--- src/rtl/instr_packer_if.sv ---
// Instruction handshake and memory write port of the instruction packer.
// The slave modport is the packer's view; master is the producer/memory side.
interface instr_packer_if;
    localparam int unsigned OP_W   = 4;
    localparam int unsigned ADDR_W = 12;
    localparam int unsigned WORD_W = 16;

    logic              in_valid;
    logic              in_ready;
    logic [OP_W-1:0]   in_opcode;
    logic [ADDR_W-1:0] in_address;
    logic              in_last;
    logic              mem_we;
    logic [ADDR_W-1:0] mem_addr;
    logic [WORD_W-1:0] mem_wdata;
    logic              mem_ack;

    modport master (
        output in_valid, in_opcode, in_address, in_last, mem_ack,
        input  in_ready, mem_we, mem_addr, mem_wdata
    );

    modport slave (
        input  in_valid, in_opcode, in_address, in_last, mem_ack,
        output in_ready, mem_we, mem_addr, mem_wdata
    );
endinterface

--- src/rtl/instr_packer.sv ---
// Buffers opcode/address pairs in a small FIFO and writes them as packed
// 16-bit instruction words to consecutive memory addresses.
module instr_packer #(
    parameter int unsigned DEPTH      = 4,
    parameter logic [11:0] START_ADDR = 12'h000
) (
    input  logic          clk,
    input  logic          rst_n,
    input  logic          clear,
    instr_packer_if.slave bus,
    output logic          busy,
    output logic          done,
    output logic          wrapped
);
    localparam int unsigned PTR_W = (DEPTH > 1) ? $clog2(DEPTH) : 1;
    localparam int unsigned CNT_W = PTR_W + 1;

    typedef struct packed {
        logic        last;
        logic [3:0]  opcode;
        logic [11:0] address;
    } entry_t;

    typedef enum logic [1:0] {IDLE, WRITE, DONE} state_t;

    state_t           state, state_nx;
    entry_t           fifo [DEPTH];
    entry_t           in_entry;
    logic [PTR_W-1:0] wr_ptr, rd_ptr, rd_ptr_nx;
    logic [CNT_W-1:0] count, count_nx, remain;
    logic             last_acc, last_acc_nx, ready_nx;
    logic             push, pop;
    logic [15:0]      head_word_nx;

    assign in_entry = '{last: bus.in_last, opcode: bus.in_opcode, address: bus.in_address};
    assign push     = bus.in_valid && bus.in_ready;
    assign pop      = (state == WRITE) && bus.mem_ack;

    // Next-cycle view of FIFO, FSM and handshake so outputs can be registered
    always_comb begin
        rd_ptr_nx    = rd_ptr + PTR_W'(pop);
        remain       = count - CNT_W'(pop);
        count_nx     = remain + CNT_W'(push);
        state_nx     = state;
        last_acc_nx  = last_acc || (push && bus.in_last);
        head_word_nx = {fifo[rd_ptr_nx].opcode, fifo[rd_ptr_nx].address};
        if (remain == '0) begin
            head_word_nx = {bus.in_opcode, bus.in_address};
        end
        case (state)
            IDLE:    if (count_nx != '0) state_nx = WRITE;
            WRITE: begin
                if (pop) begin
                    if (fifo[rd_ptr].last)   state_nx = DONE;
                    else if (count_nx != '0) state_nx = WRITE;
                    else                     state_nx = IDLE;
                end
            end
            DONE:    state_nx = DONE;
            default: state_nx = IDLE;
        endcase
        if (clear) begin
            state_nx    = IDLE;
            count_nx    = '0;
            last_acc_nx = 1'b0;
        end
        ready_nx = (count_nx != CNT_W'(DEPTH)) && (state_nx != DONE) && !last_acc_nx;
    end

    // FIFO payload storage; no reset needed since count gates every read
    always_ff @(posedge clk) begin
        if (push && !clear) begin
            fifo[wr_ptr] <= in_entry;
        end
    end

    always_ff @(posedge clk or negedge rst_n) begin
        if (!rst_n) begin
            state         <= IDLE;
            count         <= '0;
            wr_ptr        <= '0;
            rd_ptr        <= '0;
            last_acc      <= 1'b0;
            bus.in_ready  <= 1'b0;
            bus.mem_we    <= 1'b0;
            bus.mem_addr  <= START_ADDR;
            bus.mem_wdata <= 16'h0000;
            busy          <= 1'b0;
            done          <= 1'b0;
            wrapped       <= 1'b0;
        end else begin
            state        <= state_nx;
            count        <= count_nx;
            last_acc     <= last_acc_nx;
            bus.in_ready <= ready_nx;
            bus.mem_we   <= (state_nx == WRITE);
            busy         <= (count_nx != '0) || (state_nx == WRITE);
            done         <= (state_nx == DONE);
            if (state_nx == WRITE) begin
                bus.mem_wdata <= head_word_nx;
            end
            if (clear) begin
                wr_ptr       <= '0;
                rd_ptr       <= '0;
                bus.mem_addr <= START_ADDR;
                wrapped      <= 1'b0;
            end else begin
                if (push) wr_ptr <= wr_ptr + PTR_W'(1);
                if (pop) begin
                    rd_ptr       <= rd_ptr_nx;
                    bus.mem_addr <= bus.mem_addr + 12'd1;
                    if (bus.mem_addr == 12'hFFF) wrapped <= 1'b1;
                end
            end
        end
    end
endmodule
--- src/flat_wrapper.sv ---
// flat-port wrapper written by rule: the top's interface ports become plain ports
module instr_packer_flat 
#(
    parameter int unsigned DEPTH      = 4,
    parameter logic [11:0] START_ADDR = 12'h000
)
  (clk, rst_n, clear, busy, done, wrapped, bus_in_valid, bus_in_opcode, bus_in_address, bus_in_last, bus_mem_ack, bus_in_ready, bus_mem_we, bus_mem_addr, bus_mem_wdata);
  instr_packer_if bus_i ();
  input  logic clk;
  input  logic rst_n;
  input  logic clear;
  output logic busy;
  output logic done;
  output logic wrapped;
  input wire logic [$bits(bus_i.in_valid)-1:0] bus_in_valid;
  input wire logic [$bits(bus_i.in_opcode)-1:0] bus_in_opcode;
  input wire logic [$bits(bus_i.in_address)-1:0] bus_in_address;
  input wire logic [$bits(bus_i.in_last)-1:0] bus_in_last;
  input wire logic [$bits(bus_i.mem_ack)-1:0] bus_mem_ack;
  output wire logic [$bits(bus_i.in_ready)-1:0] bus_in_ready;
  output wire logic [$bits(bus_i.mem_we)-1:0] bus_mem_we;
  output wire logic [$bits(bus_i.mem_addr)-1:0] bus_mem_addr;
  output wire logic [$bits(bus_i.mem_wdata)-1:0] bus_mem_wdata;
  assign bus_i.in_valid = bus_in_valid;
  assign bus_i.in_opcode = bus_in_opcode;
  assign bus_i.in_address = bus_in_address;
  assign bus_i.in_last = bus_in_last;
  assign bus_i.mem_ack = bus_mem_ack;
  assign bus_in_ready = bus_i.in_ready;
  assign bus_mem_we = bus_i.mem_we;
  assign bus_mem_addr = bus_i.mem_addr;
  assign bus_mem_wdata = bus_i.mem_wdata;
  instr_packer #(.DEPTH(DEPTH), .START_ADDR(START_ADDR)) u_core (.clk(clk), .rst_n(rst_n), .clear(clear), .bus(bus_i), .busy(busy), .done(done), .wrapped(wrapped));
endmodule
--- config.mk ---
export PLATFORM = ihp-sg13g2
export DESIGN_NAME = instr_packer_flat
export DESIGN_NICKNAME = d
export VERILOG_FILES = /design/src/rtl/instr_packer_if.sv /design/src/rtl/instr_packer.sv /design/src/flat_wrapper.sv
export SDC_FILE = /design/constraint.sdc
export NUM_CORES = 1
export LEC_CHECK = 0
export BUFFER_PORTS_ARGS = -buffer_cell sg13g2_buf_2
export CAP_MARGIN = 5
export CELL_PAD_IN_SITES_DETAIL_PLACEMENT = 0
export CELL_PAD_IN_SITES_GLOBAL_PLACEMENT = 2
export CORE_MARGIN = 30
export CORE_UTILIZATION = 30
export DETAILED_ROUTE_END_ITERATION = 12
export GPL_TIMING_DRIVEN = 1
export PLACE_DENSITY = 0.72
export SYNTH_ARGS = -nofsm -noshare
export SYNTH_HDL_FRONTEND = slang
export SYNTH_SLANG_ARGS = --single-unit
--- constraint.sdc ---
create_clock -name clk -period 3.42 [get_ports clk]
set_input_delay 0.684 -clock clk [delete_from_list [all_inputs] [get_ports clk]]
set_output_delay 0.684 -clock clk [all_outputs]
set_load 0.03 [all_outputs]
==> impl_metrics.tcl <==
set metrics [dict create \
    outcome "finished with violations" \
    violations "fanout limit" \
    cts_setup_buffers 0 \
    fin_nets 776 \
    avgViaCountPerCell 6.201 \
    startpoint_type "primary input" \
    portBuffers 54 \
    grt_overflow 0 \
    diodes 0 \
    htree_levels 4 \
    ys_top_cells_by_area "dfrbpq_1 50%, mux2_1 8.8%, o21ai_1 3.6%, a22oi_1 3.3%, nor2_1 2.9%" \
    synth.largest_area_cell "dfrbpq_1" \
    drt_iter0_drc 200 \
    drive_gt1_share_pct 10.33 \
    final_cells 755 \
    clockBufferDepth 2 \
    dieArea_sq_um 61900 \
    synth_seq_cells 109 \
    dp_cells 735 \
    tap_cells 0 \
    clkSinkCount 109 \
    critPathMaxFanout 8 \
    cts_resized 0 \
    syn_inst 603 \
    grt_max_degree 17 \
    clk_pin_slew_ns 0.03 \
    slew_headroom_pct 68.25 \
    ant_nets 0 \
    first_pass_iters 4 \
    synth_top_cell_area_share_pct 49.94 \
    end_kind "register" \
    grtUsageTotal_pct 5.217 \
    first_global_vias 4919 \
    avgRoutedWirePerCell_um 32.08 \
    setup_violations 0 \
    drc 0 \
    syn_avg_cell_area_sq_um 17.73 \
    rsz0062_at_grt "false" \
    seq_area_frac_synth_pct 49.94 \
    root_buffer "buf_8" \
    worstPathRequired_ns 3.60 \
    period_needed_ns 2.208 \
    place_hpwl_um 18650 \
    critical_path_class "in2reg" \
    drv_fanout 1 \
    cts_tree "built" \
    yosysWarnings 1 \
    hold_viol_final 0 \
    min_path_type "reg2reg" \
    drv_cap 0 \
    leakagePower_nw 1461 \
    max_slew.worst_pin.slew_ns 0.7961 \
    arrival_ns 2.39 \
    fmax_ghz 0.4530 \
    core_sq_um 34850 \
    hold_buffers 0 \
    die_y_um 248.8 \
    fin_tns_setup_ns 0 \
    numCtsBuffers 17 \
    clock_latency_ns 0.30 \
    whs_ns 0.2879 \
    routabilityCongestion 0.5167 \
    power_density_nw_per_um2 420.3 \
    skew_ns 0.005070 \
    vias 4682 \
    netlist_area_sq_um 10690 \
    areaGrowthSynthToFinish_pct 15.56 \
    ir_drop_uv 5707 \
    rows 49 \
    period_share_pct 64.55 \
    ys_types 35 \
    start_util_pct 30.69 \
    slew_viol_final 0 \
    antenna_found_initial 0 \
    die_width_um 248.8 \
    wirelength_um 24220 \
    grt_pass1_wl_um 36140 \
    io_pins 55 \
]
placed cells by master, fill, tap and decap left out, drive strengths merged:
| master | Yosys | final |
|---|---|---|
| tiehi | 1 | 68 |
| nor4 | 18 | 18 |
| nor3 | 8 | 8 |
| and3 | 17 | 17 |
| xnor2 | 13 | 13 |
| and2 | 14 | 14 |
| o21ai | 42 | 42 |
| buf | 50 | 132 |
| dfrbpq | 109 | 109 |
| nand2b | 18 | 18 |
| or3 | 3 | 3 |
| a21oi | 16 | 16 |
| inv | 50 | 53 |
| mux4 | 8 | 8 |
| nor2b | 13 | 13 |
| mux2 | 52 | 52 |
| nand3b | 1 | 1 |
| a22oi | 33 | 33 |
| or2 | 1 | 1 |
| a221oi | 19 | 19 |
| nor2 | 45 | 45 |
| xor2 | 7 | 7 |
| nand4 | 10 | 10 |
| and4 | 1 | 1 |
| nand2 | 41 | 41 |
| nand3 | 11 | 11 |
| a21o | 2 | 2 |
state kept, by name, indices dropped and copies added (netlist names):
register	flops
u_core.bus.in_ready	1
u_core.bus.mem_addr	12
u_core.bus.mem_wdata	16
u_core.busy	1
u_core.count	3
u_core.done	1
u_core.fifo	68
u_core.last_acc	1
u_core.rd_ptr	2
u_core.state	1
u_core.wr_ptr	2
u_core.wrapped	1
kinds of logic (layout without fill, tap and decap cells):
kind of cell | Yosys count | in the layout | synth area share (%)
compound gates | 112 | 112 | 11.14
buf+inv | 100 | 185 | 7.466
mux | 60 | 60 | 11.67
other cells | 1 | 68 | 0.06787
simple gates | 201 | 201 | 17.00
xor+xnor | 20 | 20 | 2.715
flops | 109 | 109 | 49.94
path summary, 6_finish.rpt:
kind | startpoint | end | slack (ns) | cells after the start
max in group asynchronous | rst_n | u_core.bus.mem_wdata[10] | 2.19 | 3
max | bus_in_valid | u_core.fifo[3][12] | 1.21 | 6
min | u_core.last_acc | u_core.last_acc | 0.29 | 2
max reg2reg | u_core.bus.in_ready | u_core.fifo[3][12] | 1.44 | 5
min in group asynchronous | rst_n | u_core.bus.mem_wdata[0] | 0.63 | 1
min reg2reg | u_core.last_acc | u_core.last_acc | 0.29 | 2
critical path: stages:
cell and delay [ns]:
buf_2 0.06, and2_1 0.20, nand2b_1 0.19, nor3_1 0.65, buf_1 0.38, mux2_1 0.22
per-layer routing:
metal,global-route usage (%),wire length (um)
Metal4,0,365
Metal3,8.909,11390
Metal2,12.26,12460
Metal5,0,0
through the flow:
step | util [%] | cell area [sq um] | total power, mW | worst slack [ns]
2_1_floorplan | - | 11180 | 3.721 | 1.757
3_3_place_gp | 33.26 | 11590 | 4.125 | 0.8779
3_5_place_dp | 33.26 | 11590 | 4.150 | 0.8885
4_1_cts | 35.46 | 12360 | 5.241 | 1.215
5_1_grt | 35.46 | 12360 | 5.458 | 1.057
6_report | 35.46 | 12360 | 5.194 | 1.212
synth_stat cells, drive strengths merged:
master,n
a21o,2
a21oi,16
a221oi,19
a22oi,33
and2,14
and3,17
and4,1
buf,50
dfrbpq,109
inv,50
mux2,52
mux4,8
nand2,41
nand2b,18
nand3,11
nand3b,1
nand4,10
nor2,45
nor2b,13
nor3,8
nor4,18
o21ai,42
or2,1
or3,3
tiehi,1
xnor2,13
xor2,7
power breakdown:
group / internal [mW] / total [mW] / switching (mW)
combinational: 0.676 / 1.53 / 0.850
sequential: 2.39 / 2.59 / 0.208
clock: 0.703 / 1.07 / 0.370
cell type report:
class / count / area, sq um
clock inverters: 3 / 16.33
clock buffers: 17 / 749.3
fillers: 2251 / 22490
tie cells: 68 / 493.5
repair buffers: 115 / 936.2
inverters: 50 / 274.0
multi-input cells: 393 / 4549
flip-flops and latches: 109 / 5340
(Power assumes the default switching activity.)
